<file path="config.mk">
export PLATFORM = asap7
export DESIGN_NAME = ddr_burst_arbiter
export DESIGN_NICKNAME = d
export VERILOG_FILES = /design/src/rtl/ddr_arb_pkg.sv /design/src/rtl/ddr_burst_arbiter.sv
export SDC_FILE = /design/constraint.sdc
export NUM_CORES = 1
export LEC_CHECK = 0
export ABC_AREA = 1
export BUFFER_PORTS_ARGS = -buffer_cell BUFx2_ASAP7_75t_R
export CAP_MARGIN = 10
export CORE_MARGIN = 1
export CORE_UTILIZATION = 50
export CORNER = BC
export DETAILED_ROUTE_END_ITERATION = 10
export GPL_ROUTABILITY_DRIVEN = 0
export HOLD_SLACK_MARGIN = 3.0
export PLACE_DENSITY = 0.88
export SLEW_MARGIN = 20
export SYNTH_ARGS = -nofsm -noshare
export SYNTH_HDL_FRONTEND = slang
export SYNTH_SLANG_ARGS = --single-unit
</file>
<file path="constraint.sdc">
# times in ps, capacitances in fF
create_clock -name clk_100 -period 318 [get_ports clk_100]
set_input_delay 0 -clock clk_100 [delete_from_list [all_inputs] [get_ports clk_100]]
set_output_delay 0 -clock clk_100 [all_outputs]
set_load 0.5 [all_outputs]
</file>
<file path="src/rtl/ddr_arb_pkg.sv">
// Shared types and constants for the DDR burst arbiter: FSM states, grant
// encoding, write-FIFO word field positions and bus widths.
package ddr_arb_pkg;

  localparam int unsigned BURST_LEN   = 32;
  localparam int unsigned ADDR_W      = 29;
  localparam int unsigned DATA_W      = 64;
  localparam int unsigned USEDW_W     = 9;
  localparam int unsigned WR_HIGH_WM  = 384;
  localparam int unsigned CNT_W       = 6;
  localparam int unsigned BCNT_W      = 7;
  localparam int unsigned BE_W        = 8;
  localparam int unsigned FIFO_W      = 96;

  // Write-FIFO word layout
  localparam int unsigned FLD_LAST    = 95;
  localparam int unsigned FLD_EOF     = 94;
  localparam int unsigned FLD_VALID   = 93;
  localparam int unsigned FLD_ADDR_HI = 92;
  localparam int unsigned FLD_ADDR_LO = 64;

  typedef enum logic [1:0] {
    ST_IDLE     = 2'd0,
    ST_WR_BURST = 2'd1,
    ST_RD_CMD   = 2'd2,
    ST_RD_DATA  = 2'd3
  } arb_state_t;

  typedef enum logic {
    GNT_RD = 1'b0,
    GNT_WR = 1'b1
  } grant_t;

endpackage

</file>
<file path="src/rtl/ddr_burst_arbiter.sv">
// Sole Avalon-MM master on the DDR port: drains the frame-write FIFO as fixed
// write bursts and interleaves read bursts, round-robin with a write watermark.
module ddr_burst_arbiter
  import ddr_arb_pkg::*;
(
  input  logic                clk_100,
  input  logic                reset_n,
  input  logic [FIFO_W-1:0]   wr_fifo_q,
  input  logic [USEDW_W-1:0]  wr_fifo_usedw,
  input  logic                wr_fifo_empty,
  output logic                wr_fifo_rdreq,
  input  logic                rd_req,
  input  logic [ADDR_W-1:0]   rd_addr,
  output logic                rd_ack,
  output logic [DATA_W-1:0]   rd_data,
  output logic                rd_data_valid,
  output logic                rd_burst_done,
  output logic                frame_wr_done,
  output logic                wr_sync_err,
  output logic [ADDR_W-1:0]   avl_address,
  output logic [BCNT_W-1:0]   avl_burstcount,
  output logic                avl_write,
  output logic                avl_read,
  output logic [DATA_W-1:0]   avl_writedata,
  output logic [BE_W-1:0]     avl_byteenable,
  input  logic                avl_waitrequest,
  input  logic [DATA_W-1:0]   avl_readdata,
  input  logic                avl_readdatavalid
);

  arb_state_t         state;
  arb_state_t         state_nxt;
  logic [CNT_W-1:0]   cnt;
  logic [CNT_W-1:0]   cnt_nxt;
  grant_t             last_grant;

  logic wr_elig;
  logic wr_accept;
  logic rd_accept;
  logic rd_beat;
  logic cnt_last;
  logic unused_valid;

  // The per-beat valid flag does not change burst framing; beats are written regardless
  assign unused_valid = wr_fifo_q[FLD_VALID];

  assign cnt_last  = (cnt == CNT_W'(BURST_LEN - 1));
  assign wr_accept = avl_write & ~avl_waitrequest;
  assign rd_accept = avl_read & ~avl_waitrequest;
  assign rd_beat   = (state == ST_RD_DATA) & avl_readdatavalid;
  assign wr_elig   = (wr_fifo_usedw >= USEDW_W'(BURST_LEN)) & ~wr_fifo_empty;

  // Show-ahead FIFO: pop in the same cycle the beat is taken by DDR
  assign wr_fifo_rdreq  = wr_accept;
  assign avl_writedata  = avl_write ? wr_fifo_q[DATA_W-1:0] : '0;
  assign avl_burstcount = BCNT_W'(BURST_LEN);
  assign avl_byteenable = '1;

  // Grant and burst sequencing
  always_comb begin
    state_nxt = state;
    cnt_nxt   = cnt;
    case (state)
      ST_IDLE: begin
        if (wr_elig && rd_req) begin
          if ((wr_fifo_usedw >= USEDW_W'(WR_HIGH_WM)) || (last_grant == GNT_RD)) begin
            state_nxt = ST_WR_BURST;
          end else begin
            state_nxt = ST_RD_CMD;
          end
        end else if (wr_elig) begin
          state_nxt = ST_WR_BURST;
        end else if (rd_req) begin
          state_nxt = ST_RD_CMD;
        end
      end
      ST_WR_BURST: begin
        if (wr_accept) begin
          if (cnt_last) begin
            cnt_nxt   = '0;
            state_nxt = ST_IDLE;
          end else begin
            cnt_nxt = cnt + CNT_W'(1);
          end
        end
      end
      ST_RD_CMD: begin
        if (rd_accept) begin
          state_nxt = ST_RD_DATA;
        end
      end
      ST_RD_DATA: begin
        if (rd_beat) begin
          if (cnt_last) begin
            cnt_nxt   = '0;
            state_nxt = ST_IDLE;
          end else begin
            cnt_nxt = cnt + CNT_W'(1);
          end
        end
      end
      default: begin
        state_nxt = ST_IDLE;
        cnt_nxt   = '0;
      end
    endcase
  end

  always_ff @(posedge clk_100 or negedge reset_n) begin
    if (!reset_n) begin
      state      <= ST_IDLE;
      cnt        <= '0;
      last_grant <= GNT_RD;
    end else begin
      state <= state_nxt;
      cnt   <= cnt_nxt;
      if (state == ST_WR_BURST && state_nxt == ST_IDLE) begin
        last_grant <= GNT_WR;
      end else if (state == ST_RD_DATA && state_nxt == ST_IDLE) begin
        last_grant <= GNT_RD;
      end
    end
  end

  // Command is launched from the next state so it lines up with the burst
  always_ff @(posedge clk_100 or negedge reset_n) begin
    if (!reset_n) begin
      avl_write     <= 1'b0;
      avl_read      <= 1'b0;
      avl_address   <= '0;
      rd_ack        <= 1'b0;
      rd_data       <= '0;
      rd_data_valid <= 1'b0;
      rd_burst_done <= 1'b0;
      frame_wr_done <= 1'b0;
      wr_sync_err   <= 1'b0;
    end else begin
      avl_write <= (state_nxt == ST_WR_BURST);
      avl_read  <= (state_nxt == ST_RD_CMD);
      if (state == ST_IDLE && state_nxt == ST_WR_BURST) begin
        avl_address <= wr_fifo_q[FLD_ADDR_HI:FLD_ADDR_LO];
      end else if (state == ST_IDLE && state_nxt == ST_RD_CMD) begin
        avl_address <= rd_addr;
      end
      rd_ack        <= rd_accept;
      rd_data_valid <= rd_beat;
      rd_burst_done <= rd_beat & cnt_last;
      if (rd_beat) begin
        rd_data <= avl_readdata;
      end
      frame_wr_done <= wr_accept & wr_fifo_q[FLD_EOF];
      if (wr_accept && (wr_fifo_q[FLD_LAST] != cnt_last)) begin
        wr_sync_err <= 1'b1;
      end
    end
  end

endmodule

</file>
<file path="asap7_excerpts/config.mk">
# Some lines of asap7/config.mk
# A value set with ?= is a default, which the design's own settings replace.
export DONT_USE_CELLS          = *x1p*_ASAP7* *xp*_ASAP7*
export DONT_USE_CELLS          += SDF* ICG*
export IO_PLACER_H             ?= M4
export IO_PLACER_V             ?= M5
export PLACE_DENSITY ?= 0.60
export MIN_ROUTING_LAYER       ?= M2
export MIN_CLK_ROUTING_LAYER   ?= M4
export MAX_ROUTING_LAYER       ?= M7
</file>
<file path="asap7_excerpts/tech.lef">
# Some lines of asap7/lef/asap7_tech_1x_201209.lef
LAYER M1
  TYPE ROUTING ;
  DIRECTION VERTICAL ;
  PITCH 0.036 ;
  WIDTH 0.018 ;
END M1
LAYER M2
  TYPE ROUTING ;
  DIRECTION HORIZONTAL ;
  WIDTH 0.018 ;
  PITCH 0.045 0.036 ;
END M2
LAYER M3
  TYPE ROUTING ;
  DIRECTION VERTICAL ;
  PITCH 0.036 ;
  WIDTH 0.018 ;
END M3
LAYER M4
  TYPE ROUTING ;
  DIRECTION HORIZONTAL ;
  PITCH 0.048 ;
  WIDTH 0.024 ;
END M4
LAYER M5
  TYPE ROUTING ;
  DIRECTION VERTICAL ;
  PITCH 0.048 ;
  WIDTH 0.024 ;
END M5
LAYER M6
  TYPE ROUTING ;
  DIRECTION HORIZONTAL ;
  PITCH 0.064 ;
  WIDTH 0.032 ;
END M6
LAYER M7
  TYPE ROUTING ;
  DIRECTION VERTICAL ;
  PITCH 0.064 ;
  WIDTH 0.032 ;
  TYPE ROUTING ;
  DIRECTION VERTICAL ;
END M7
# Some lines of asap7/lef/asap7sc7p5t_28_R_1x_220121a.lef
SITE asap7sc7p5t
  CLASS CORE ;
  SIZE 0.054 BY 0.270 ;
END asap7sc7p5t
</file>
<file path="asap7_excerpts/setRC.tcl">
# Some lines of asap7/setRC.tcl
# Resistance in kohm and capacitance in fF, per um of wire. Final timing uses extracted values instead.
set_layer_rc -layer M2 -resistance 4.62311E-02 -capacitance 1.84542E-01
set_layer_rc -layer M3 -resistance 3.63251E-02 -capacitance 1.53955E-01
set_layer_rc -layer M4 -resistance 2.03083E-02 -capacitance 1.89434E-01
set_layer_rc -layer M5 -resistance 1.93005E-02 -capacitance 1.71593E-01
set_layer_rc -layer M6 -resistance 1.18619E-02 -capacitance 1.76146E-01
set_layer_rc -layer M7 -resistance 1.25311E-02 -capacitance 1.47030E-01
set_wire_rc -signal -resistance 3.23151E-02 -capacitance 1.73323E-01
set_wire_rc -clock -resistance 5.13971E-02 -capacitance 1.44549E-01
</file>
<file path="asap7_excerpts/cells.lib">
/* Excerpt of the cell library that the flow read, with its values unchanged. Cells: for some kinds
   of gate, the type with the most total area after synthesis (run 1). It also covers part of the
   worst setup path after layout (run 1). Delay tables are given for some arcs of that path, cut to
   the rows and columns near its slews and loads. Where several tables fit an arc's edges, the
   slowest sets its delay; tables that set no delay on this path are left out. Units and nominal
   conditions, the same in each file, are given once. Other cells, attributes and tables are
   omitted. */
/* asap7/lib/NLDM/asap7sc7p5t_AO_RVT_FF_nldm_211120.lib.gz */
library (asap7sc7p5t_AO_RVT_FF_nldm_211120) {
  delay_model : table_lookup;
  capacitive_load_unit (1,ff);
  leakage_power_unit : "1pW";
  time_unit : "1ps";
  voltage_unit : "1V";
  input_threshold_pct_fall : 50;
  input_threshold_pct_rise : 50;
  nom_temperature : 0;
  nom_voltage : 0.77;
  output_threshold_pct_fall : 50;
  output_threshold_pct_rise : 50;
  slew_lower_threshold_pct_fall : 10;
  slew_lower_threshold_pct_rise : 10;
  slew_upper_threshold_pct_fall : 90;
  slew_upper_threshold_pct_rise : 90;
  operating_conditions (PVT_0P77V_0C) {
    process : 1;
    temperature : 0;
    voltage : 0.77;
  }
  cell (AO21x1_ASAP7_75t_R) {
    area : 0.08748;
    leakage_power () {
      value : 82.0151;
    }
    pin (Y) {
      direction : output;
      function : "(A1 * A2) + (B)";
    }
    pin (A1) {
      direction : input;
      capacitance : 0.620008;
    }
    pin (A2) {
      direction : input;
      capacitance : 0.634173;
    }
    pin (B) {
      direction : input;
      capacitance : 0.634463;
    }
  }
}
/* asap7/lib/NLDM/asap7sc7p5t_INVBUF_RVT_FF_nldm_220122.lib.gz */
library (asap7sc7p5t_INVBUF_RVT_FF_nldm_211120) {
  cell (INVx1_ASAP7_75t_R) {
    area : 0.04374;
    leakage_power () {
      value : 32.6162;
    }
    pin (Y) {
      direction : output;
      function : "!A";
    }
    pin (A) {
      direction : input;
      capacitance : 0.683716;
    }
  }
}
/* asap7/lib/NLDM/asap7sc7p5t_OA_RVT_FF_nldm_211120.lib.gz */
library (asap7sc7p5t_OA_RVT_FF_nldm_211120) {
  lu_table_template (delay_template_7x7_x1) {
    variable_1 : input_net_transition;
    variable_2 : total_output_net_capacitance;
  }
  cell (OAI21x1_ASAP7_75t_R) {
    area : 0.11664;
    leakage_power () {
      value : 91.5746;
    }
    pin (Y) {
      direction : output;
      function : "(!A1 * !A2) + (!B)";
      timing () {
        related_pin : "B";
        timing_sense : negative_unate;
        timing_type : combinational;
        when : "(!A1 * A2)";
        cell_fall (delay_template_7x7_x1) {
          index_1 ("20, 40, 80");
          index_2 ("2.88, 5.76, 11.52, 23.04, 46.08");
          values ( \
            "15.2334, 21.1872, 32.652, 55.5896, 101.466", \
            "19.3571, 26.8192, 38.8282, 61.7045, 107.501", \
            "24.6103, 34.2527, 49.8587, 74.4561, 119.809" \
          );
        }
      }
    }
    pin (A1) {
      direction : input;
      capacitance : 1.23921;
    }
    pin (A2) {
      direction : input;
      capacitance : 1.07892;
    }
    pin (B) {
      direction : input;
      capacitance : 1.37889;
    }
  }
}
/* asap7/lib/NLDM/asap7sc7p5t_SIMPLE_RVT_FF_nldm_211120.lib.gz */
library (asap7sc7p5t_SIMPLE_RVT_FF_nldm_250407) {
  lu_table_template (delay_template_7x7) {
    variable_1 : input_net_transition;
    variable_2 : total_output_net_capacitance;
  }
  cell (AND2x2_ASAP7_75t_R) {
    area : 0.08748;
    cell_leakage_power : 91.3895;
    leakage_power () {
      value : 91.3895;
    }
    pin (Y) {
      direction : output;
      function : "(A * B)";
      timing () {
        related_pin : "A";
        timing_sense : positive_unate;
        timing_type : combinational;
        cell_rise (delay_template_7x7) {
          index_1 ("20, 40, 80");
          index_2 ("11.52, 23.04");
          values ( \
            "32.1739, 47.51", \
            "34.9042, 50.2666", \
            "38.4643, 53.8928" \
          );
        }
      }
    }
    pin (A) {
      direction : input;
      capacitance : 0.565527;
    }
    pin (B) {
      direction : input;
      capacitance : 0.577011;
    }
  }
  cell (NOR2x1_ASAP7_75t_R) {
    area : 0.08748;
    pin (Y) {
      direction : output;
      function : "(!A * !B)";
      timing () {
        related_pin : "B";
        timing_sense : negative_unate;
        timing_type : combinational;
        cell_rise (delay_template_7x7) {
          index_1 ("20, 40, 80");
          index_2 ("0.72, 1.44, 2.88");
          values ( \
            "9.11875, 11.9025, 16.3684", \
            "11.4874, 15.1058, 20.9371", \
            "14.5919, 19.3293, 27.0275" \
          );
        }
      }
    }
    pin (A) {
      direction : input;
      capacitance : 1.08944;
    }
    pin (B) {
      direction : input;
      capacitance : 1.10419;
    }
  }
}
/* asap7/lib/NLDM/asap7sc7p5t_SEQ_RVT_FF_nldm_220123.lib */
library (asap7sc7p5t_SEQ_RVT_FF_nldm_220123) {
  lu_table_template (delay_template_7x7) {
    variable_1 : input_net_transition;
    variable_2 : total_output_net_capacitance;
  }
  cell (DFFASRHQNx1_ASAP7_75t_R) {
    area : 0.37908;
    leakage_power () {
      value : 190.671;
    }
    pin (QN) {
      direction : output;
      function : "IQN";
      timing () {
        related_pin : "CLK";
        timing_sense : non_unate;
        timing_type : rising_edge;
        cell_rise (delay_template_7x7) {
          index_1 ("20, 40");
          index_2 ("1.44, 2.88, 5.76");
          values ( \
            "44.7092, 50.5411, 60.2201", \
            "48.6359, 54.4694, 64.1477" \
          );
        }
      }
    }
    pin (CLK) {
      direction : input;
      capacitance : 0.503152;
    }
    pin (D) {
      direction : input;
      capacitance : 0.623429;
    }
    pin (RESETN) {
      direction : input;
      capacitance : 0.802909;
    }
    pin (SETN) {
      direction : input;
      capacitance : 1.16446;
    }
    ff (IQN,IQNN) {
      clear : "!SETN";
      clocked_on : "CLK";
      next_state : "!D";
      preset : "!RESETN";
    }
  }
}
</file>
# Yosys cells after proc, flatten, opt, wreduce, memory -nomap -nowiden
# Index checks and enable logic that the tools add are counted.
classes:
  n_bitwise: 9
  n_reduce_logical: 13
  muxes: 18
  addsub: 1
  eq_ne: 9
  magnitude_cmp: 2
ops:
  columns: ["cell", "n"]
  rows:
  - ["64-bit two-way mux", 1]
  - ["29-bit two-way mux", 2]
  - ["6-bit two-way mux", 3]
  - ["2-bit two-way mux", 8]
  - ["6-bit case mux with 2 select lines", 1]
  - ["9-bit by 6-bit greater-or-equal comparator with 1-bit output (second input constant)", 1]
  - ["9-bit greater-or-equal comparator (second input constant)", 1]
  - ["2-bit case mux with 4 select lines", 1]
  - ["6-bit by 1-bit adder with 6-bit output (second input constant)", 1]
  - ["1-bit bitwise AND", 6]
  - ["2-bit == test (second input constant)", 3]
  - ["6-bit by 5-bit == test with 1-bit output (second input constant)", 1]
  - ["1-bit logical AND", 6]
  - ["2-bit nonzero test", 3]
  - ["2-bit by 1-bit == test with 1-bit output (second input constant)", 2]
  - ["2-bit logical NOT", 2]
  - ["2-bit inequality test (second input constant)", 2]
  - ["1-bit NOT", 3]
  - ["3-bit AND reduction", 1]
  - ["1-bit two-way mux", 2]
  - ["1-bit logical OR", 1]
  - ["1-bit inequality test", 1]
totals:
  elab_cells: 64
  out_inout_bits: 180
  ff_bits: 109

# Longest topological paths before layout
# Gate-level depths: netlist (run 1).
logic_depth:
  word_depth: 9
  ltp_mapped: 9

# Worst setup path before layout (run 1)
# Ideal clock, no wire load.
synth_path:
  path_type: "reg2reg"
  startpoint: "register state[1]"
  endpoint: "register avl_address[1]"
  path_slack_ps: 124.0
  stages_incl_launch_ff: 8
  arrival_ps: 178.9
  t_required_ps: 303.0
  period_less_slack_ps: 194.0
  path_buffers: 2
  setup_ps: 15.0
  path_cell_list: "DFFASRHQNx1 > AND2x2 > OAI21x1 > NAND2x1 > OAI21x1 > BUFx6f > BUFx6f > AOI21x1"
synth_via:
  elab_chain_cells: 7
synth_rtl:
  columns: ["item", "line", "rtl"]
  rows:
  - ["start, declared", "ddr_burst_arbiter.sv:31", "arb_state_t state;"]
  - ["start signal, assigned", "ddr_burst_arbiter.sv:115", "state <= state_nxt;"]
  - ["2-bit == test or 2-bit two-way mux (tied branches)", "ddr_burst_arbiter.sv:50, ddr_burst_arbiter.sv:63, ddr_burst_arbiter.sv:73", null]
  - ["1-bit bitwise AND or 2-bit two-way mux (tied branches)", "ddr_burst_arbiter.sv:50, ddr_burst_arbiter.sv:71", null]
  - ["2-bit two-way mux (on tied branches)", "ddr_burst_arbiter.sv:93, ddr_burst_arbiter.sv:65", null]
  - ["2-bit case mux with 4 select lines", "ddr_burst_arbiter.sv:63", "case (state)"]
  - ["2-bit by 1-bit == test with 1-bit output or 2-bit == test (tied branches)", "ddr_burst_arbiter.sv:140, ddr_burst_arbiter.sv:142", null]
  - ["1-bit logical AND (on tied branches)", "ddr_burst_arbiter.sv:140, ddr_burst_arbiter.sv:142", null]
  - ["29-bit two-way mux or 2-bit nonzero test (tied branches)", null, null]
  - ["end signal, assigned", "ddr_burst_arbiter.sv:141", "avl_address <= wr_fifo_q[FLD_ADDR_HI:FLD_ADDR_LO];"]
  - ["end signal, assigned", "ddr_burst_arbiter.sv:143", "avl_address <= rd_addr;"]
  - ["end, declared", "ddr_burst_arbiter.sv:20", "output logic [ADDR_W-1:0] avl_address,"]
# Parallel ways exist; a longest one is shown, timed or not.
# A chain may end at the register's enable or synchronous reset.

# Worst setup path after layout (run 1)
layout_path:
  startpoint: "register state[1]"
  endpoint: "register avl_address[14]"
# The elaborated chain is that of the path after synthesis.

# Use of the excerpt's cells after synthesis (run 1)
synth_cell_usage:
  columns: ["cell_type", "n", "total_area_um2"]
  rows:
  - ["DFFASRHQNx1", 109, 41.320]
  - ["AO21x1", 95, 8.311]
  - ["AND2x2", 68, 5.949]
  - ["INVx1", 116, 5.074]
  - ["OAI21x1", 37, 4.316]
  - ["NOR2x1", 40, 3.499]
  - ["other types (16)", 176, 16.636]
  - ["total", 641, 85.103]

# Slew, load and delay along the final worst setup path (run 1)
# Extracted parasitics: loads include the wires, and delays are computed at the effective capacitance, not at the whole load.
layout_launch:
  path_type: "reg2reg"
  launch_clk_at_ps: 49.2
layout_path_arcs:
  columns: ["cell_type", "arc", "edge_in_out", "wire_delay_in_ps", "in_slew_ps", "load_cap_fF", "arc_delay_ps"]
  rows:
  - ["DFFASRHQNx1", "CLK to QN", "rise to rise", 0.0, 21.9, 5.71, 60.1]
  - ["AND2x2", "A to Y", "rise to rise", 0.5, 44.5, 14.50, 37.6]
  - ["OAI21x1", "B to Y", "rise to fall", 2.7, 50.9, 4.78, 25.9]
  - ["NAND2x1", "B to Y", "fall to rise", 0.6, 35.3, 2.70, 20.7]
  - ["OAI21x1", "B to Y", "rise to fall", 0.4, 28.6, 15.14, 41.9]
  - ["BUFx6f", "A to Y", "fall to fall", 0.4, 75.4, 35.80, 36.3]
  - ["NOR2x1", "B to Y", "fall to rise", 10.6, 50.9, 1.33, 15.6]
  - ["AOI21x1", "B to Y", "rise to fall", 0.1, 20.2, 0.76, 8.3]
  - ["BUFx2", "A to Y", "fall to fall", 0.1, 16.1, 1.28, 16.6]
layout_capture:
  arrival_ps: 327.7
  t_required_ps: 365.0
  path_slack_ps: 37.3

==> results.md, run 1 <==
* Status: finished, final reports clean
* DR pass1 iterations at 4
* Setup violators final at 0
* Final WS setup at ~37 ps
* Die Y at ~15 um
* Drt wl/cell at roughly 2.1 um
* Number of global-route vias before repair at about 8600
* Post-layout util at 85.9%
* Via density at roughly 6.3
* Grt ovf at 0
* TritonCTS clock tree: built
* # clock sinks at 109
* Critical path class: flip-flop to flip-flop
* Largest net degree at the start of global routing at 67
* Synth Instances at about 640
* Vias at 9787
* Setup TNS after final layout at 0 ps
* Worst rel slew slack at between 40 and 50%
* Crit path time final at ~280 ps
* GRT Overall Usage at between 10% and 20%
* Placed cells at 1174
* DRC viols at 0
* Site Rows at 48
* Hold path depth at 6
* Cell Pwr Density at between 20000 and 25000 mW/mm^2
* Req. time, crit path at about 370 ps
* First-pass GRT wire length at 4450 um
* Register share of total power at between 30% and 40%
* CP Buf/Inv Count at 2
* Synth Warn # at 1
* Crit-path cells: AND2x2 > OAI21x1 > NAND2x1 > OAI21x1 > BUFx6f > NOR2x1 > AOI21x1 > BUFx2
* Worst-path fanout max at 27
* Gate power share at 59.6%
* Pint at around 1900 uW
* Hold Violations, Final at 0
* M2 Wirelength at roughly 830 um
* Max Slew Vio Count at 0
* # Post-CTS Setup Buffers at 0
* Setup Slack @ Placement at 70.2 ps
* Clock share of power at 9.5%
* Switching Share at a little under two fifths
* Core ar. at ~170 sq um
* P&R area growth vs syn at 70.3%
* Die Wd at between 15 and 20 um
* Final #Nets at about 1700
* Least-Margin Pin Slew at approximately 180 ps
* Slowest CP cell: DFFASRHQNx1
* Fillers at a little over 600
* Period utilization at just under 90%
* Post-CTS Hold Fix Bufs at between 200 and 250
* Max frequency at around 3600 MHz
* Hold WC Path Type: primary input to flip-flop
* Worst skew pair latency at just under 50 ps
* Fraction of layout cells with a size suffix above 1 at between 50% and 60%
* # diodes at 0
* LEAKAGE at roughly 0.074 uW
* Uppermost layer routed: M5
* Post-synthesis cell area at around 85 sq um
* Max Buffers Root-to-Sink at 2
* Worst Setup End Kind: flip-flop
* Maximum vdd ir drop at ~7800 uV
* Yosys cell types at 22
* Sequential area share after synthesis at around half
* Max incr delay on CP at 60 ps
* Port bufs at 362
* Reg2reg path depth at 8
* Final ANT Viol Nets at 0
* CP startpoint kind: flip-flop
* DR WL M4 at 432 um
* Syn_area_per_cell at approximately 0.13 sq um
* Critical Path Most Common Cell: OAI21x1
* NetSw at about 1200 uW
* Design Area, Final at roughly 140 sq um
* Initial Util at between 50% and 60%
* Sequential cell area at a little over 40 sq um
* Multi-input gate area at around 34 sq um
* M3 wire length at 1770 um
* Setup Skew at between 3 and 4 ps
* DP HPWL at ~1900 um
* WP data arrival at between 300 and 400 ps
* Cts repair resizes at 0
* Flops & latches, synth at between 100 and 150
* Die area at around 230 sq um
* IO Pins at 384
* Max-cap violations at 0
* Clock buffer count from CTS at 9
* Critical path depth at 8
* H-tree depth at 3
* Wirelength, routed at around 3300 um
* Starting DRT DRC Count at roughly 260
* DP Area at ~120 sq um
* CTS root buf: BUFx4
* Clock transition at path regs at around 25 ps
* RSZ-0062 raised after global routing: false
* CP delay by family, top: compound AO/OA/AOI/OAI gates
* Fin cells at about 1600
==> power by group through the flow <==
| stage | Combinational, uW | Sequential, uW | Clock, uW |
|---|---|---|---|
| final | 1870 | 969 | 299 |
| after detailed placement | 1500 | 972 | 0 |
| after floorplan | 1040 | 961 | 0 |
| after global routing | 1930 | 976 | 310 |
| after global placement | 1480 | 966 | 0 |
| after CTS | 1730 | 954 | 296 |
==> path summary, 6_finish.rpt <==
path	from	end	slack, ps
max	state[1]	avl_address[14]	37
min	avl_readdata[16]	rd_data[16]	5
max reg2reg	state[1]	avl_address[14]	37
min reg2reg	last_grant	last_grant	45
max in group asynchronous	reset_n	rd_data[27]	269
min in group asynchronous	reset_n	avl_address[5]	5
==> cell type report <==
class,count,area share (%)
Clock buffer,11,0.956
Clock inverter,4,0.382
Inverter,116,3.50
Multi-Input combinational cell,356,23.5
Sequential cell,109,28.5
Tap cell,96,1.93
Tie cell,124,3.74
Timing Repair Buffer,741,37.5
==> stage by stage <==
| step | total power (uW) | hold WS [ps] |
|---|---|---|
| detailed placement | 2470 | 13.7 |
| global route | 3210 | 2.42 |
| finish | 3130 | 4.54 |
| CTS | 2980 | -31.1 |
| floorplan | 2000 | -16.9 |
| global placement | 2450 | 13.6 |
==> Yosys cell counts, drive strengths merged <==
cell	count	area, sq um
NAND2	7	0.612
BUF	58	4.67
OAI21	37	4.32
XOR2	5	0.802
AND2	68	5.95
AOI211	1	0.175
TIEHI	1	0.0437
NAND3	3	0.481
AO21	95	8.31
AOI21	32	3.73
OA21	2	0.204
TIELO	1	0.0437
OR5	1	0.117
INV	116	5.07
AND3	64	5.60
NOR3	1	0.160
DFFASRHQN	109	41.3
NOR2	40	3.50
==> layer usage <==
layer  up-vias  global-route usage [%]
M7           -                       0
M6           0                       0
M5           0                    9.87
M4         282                    4.91
M3        1110                    34.4
M2        4899                    27.4
M1        3496                       -
==> worst min-delay path: stages <==
cell,delay [ps]
BUFx2,11
BUFx2,12
BUFx2,12
AND3x1,11
BUFx2,12
AO21x1,12
==> cells in the final DEF, fill, tap and decap left out <==
cell type	netlist	final
INVx3	0	2
TIELOx1	1	6
INVx4	0	1
NOR2x1	40	40
INVx1	116	116
BUFx3	4	8
OAI21x1	37	37
DFFASRHQNx1	109	109
OR5x1	1	1
NOR3x1	1	1
CKINVDCx5p33	0	1
AOI21x1	32	32
OA21x2	2	2
AND3x1	64	64
AO21x1	95	95
AOI211x1	1	1
NAND3x1	3	3
AND2x2	68	68
XOR2x2	5	5
BUFx12	0	2
BUFx6f	2	3
NAND2x1	7	6
NAND2x2	0	1
TIEHIx1	1	118
BUFx4	0	9
BUFx2	50	730
==> flip-flops by register name, summed over array words and instances (netlist names) <==
register / count
cnt: 6
state: 2
rd_burst_done: 1
rd_data: 64
avl_write: 1
last_grant: 1
avl_address: 29
wr_sync_err: 1
frame_wr_done: 1
avl_read: 1
rd_ack: 1
rd_data_valid: 1
==> cells by family after synthesis <==
| group | after synthesis | share of synthesized area (%) |
|---|---|---|
| xor gates and xnor gates | 5 | 0.942 |
| DFF | 109 | 48.6 |
| AOI/OAI and AO/OA | 167 | 19.7 |
| other | 2 | 0.103 |
| buffers and inverters | 174 | 11.4 |
| and+or+nand+nor | 184 | 19.3 |
Note: power is estimated with default switching activity, not from simulation.
==> run 2, diff against run 1 <==
--- a/config.mk
+++ b/config.mk
@@ -11,6 +11,7 @@
 export CORE_MARGIN = 1
 export CORE_UTILIZATION = 50
 export CORNER = BC
+export CTS_BUF_LIST = BUFx4_ASAP7_75t_R BUFx8_ASAP7_75t_R BUFx16f_ASAP7_75t_R
 export DETAILED_ROUTE_END_ITERATION = 10
 export GPL_ROUTABILITY_DRIVEN = 0
 export HOLD_SLACK_MARGIN = 3.0
==> run 2 against run 1 <==
Clock skew up 0.36 ps. Worst hold slack worse by 1.2 ps. Critical path depth unchanged. Core utilization down 0.21 points. Die area unchanged. Maximum frequency down 1.3%. Combinational power about the same. Register-to-register slack worse by 4 ps. Cell count unchanged. Clock-buffer cell count down 2. Clock power down 13%. Total power down 1.5%. Critical path type unchanged. Critical endpoint unchanged.
==> results.md, run 2 (synthesis results as in run 1) <==
* Commonest cells after routing, fill and taps aside: BUFx2 (730), TIEHIx1 (118), INVx1 (116)
* Least-Margin Pin Slew at 167 ps
* Cell Pwr Density at ~21000 mW/mm^2
* Die Y at approximately 15 um
* GRT Overall Usage at between 10% and 20%
* Fraction of layout cells with a size suffix above 1 at between 50% and 60%
* Cts repair resizes at 0
* Final #Nets at between 1500 and 2000
* Hold WC Path Type: primary input to async pin
* Critical path class: flip-flop to flip-flop
* Worst skew pair latency at just under 50 ps
* WP data arrival at approximately 330 ps
* Worst rel slew slack at between 40% and 50%
* Largest Register: rd_data
* RSZ-0062 raised after global routing: false
* Setup violators final at 0
* Post-layout util at 85.7%
* GRT M4 Usage at under 10%
* Most common cell after layout, fill and taps aside: BUFx2
* IO Pins at around 380
* Status: finished, final reports clean
* Maximum vdd ir drop at 6980 uV
* DR pass1 iterations at 4
* Max frequency at 3520 MHz
* Number of global-route vias before repair at about 8600
* Req. time, crit path at between 300 and 400 ps
* Max Buffers Root-to-Sink at 2
* DP HPWL at around 1900 um
* Die area at 226 sq um
* Final ANT Viol Nets at 0
* Clock buffer count from CTS at 9
* Vias at roughly 10000
* Fillers at 602
* Largest net degree at the start of global routing at 67
* First-pass GRT wire length at 4450 um
* Core ar. at roughly 170 sq um
* TritonCTS clock tree: built
* Worst-path fanout max at 27
* LEAKAGE at ~0.073 uW
* DRC viols at 0
* # Post-CTS Setup Buffers at 0
* Initial Util at between 50 and 60%
* CP startpoint kind: flip-flop
* Crit path time final at between 200 and 300 ps
* Via density at roughly 6.2
* Total power at between 3000 and 4000 uW
* Worst Setup End Kind: flip-flop
* CTS root buf: BUFx4
* Setup Slack @ Placement at between 70 and 80 ps
* Grt ovf at 0
* Port bufs at roughly 360
* Setup TNS after final layout at 0 ps
* Max Slew Vio Count at 0
* Largest regs: rd_data: 64 flops, avl_address: 29 flops, cnt: 6 flops
* Starting DRT DRC Count at 182
* Die Wd at 15.0 um
* Drt wl/cell at ~2.1 um
* M2 Usage GRT at a little over a quarter
* # clock sinks at ~110
* Wirelength, routed at 3350 um
* Hold Violations, Final at 0
* Grt peak-use layer: M3
* Period utilization at 89.4%
* Setup Skew at about 3.7 ps
* # diodes at 0
* Site Rows at 48
* Max-cap violations at 0
* Post-CTS Hold Fix Bufs at 241
* H-tree depth at 3
* Final WS setup at ~34 ps
* Clock transition at path regs at 32 ps
* M3 GRT Util at 34.4%
* Largest register FFs at 64
* P&R area growth vs syn at 69.9%
run 2: path summary, 6_finish.rpt:
check,from,to,slack (ps),cells after the start
worst max-delay path,state[1],avl_address[14],34,8
worst min-delay path,reset_n,avl_address[3],3,5
worst max register to register,state[1],avl_address[14],34,8
worst min register to register,last_grant,last_grant,45,1
max in group asynchronous,reset_n,rd_data[30],272,6
min in group clk_100,avl_readdata[51],rd_data[51],5,6
run 2: final cells by class:
cell class / instances / area, sq um / share of cell area, %
Clock buffer: 9 / 0.919 / 0.635
Clock inverter: 6 / 0.671 / 0.464
Inverter: 116 / 5.07 / 3.51
Timing Repair Buffer: 741 / 54.4 / 37.6
Sequential cell: 109 / 41.3 / 28.6
Tie cell: 124 / 5.42 / 3.75
Tap cell: 96 / 2.80 / 1.94
Multi-Input combinational cell: 356 / 34.0 / 23.5
run 2: worst max-delay path, cell delays in order (launching register included):
cell and delay, ps:
DFFASRHQNx1 60, AND2x2 37, OAI21x1 26, NAND2x1 20
OAI21x1 40, BUFx6f 34, NOR2x1 17, AOI21x1 9
BUFx2 17
run 2: power breakdown:
group | total (uW) | leakage, uW | switching [uW] | internal [uW]
sequential | 967 | 0.0127 | 105 | 862
combinational | 1860 | 0.0597 | 911 | 948
clock | 261 | 0.00101 | 182 | 79.4
total | 3090 | 0.0734 | 1200 | 1890
run 2: per-stage QoR:
step	hold WS (ps)	instance area, sq um	instances
after floorplan	-16.9	90.4	763
after global placement	13.6	116	1174
after detailed placement	13.7	116	1174
after CTS	-30.8	135	1430
after global routing	2.90	145	1557
final	3.36	145	1557
run 2: routing by layer:
metal | vias up | wire length, um
M1 | 3496 | -
M2 | 4862 | 810
M3 | 1067 | 1740
M4 | 284 | 451
M5 | 0 | 342
M6 | 0 | 0
M7 | - | 0
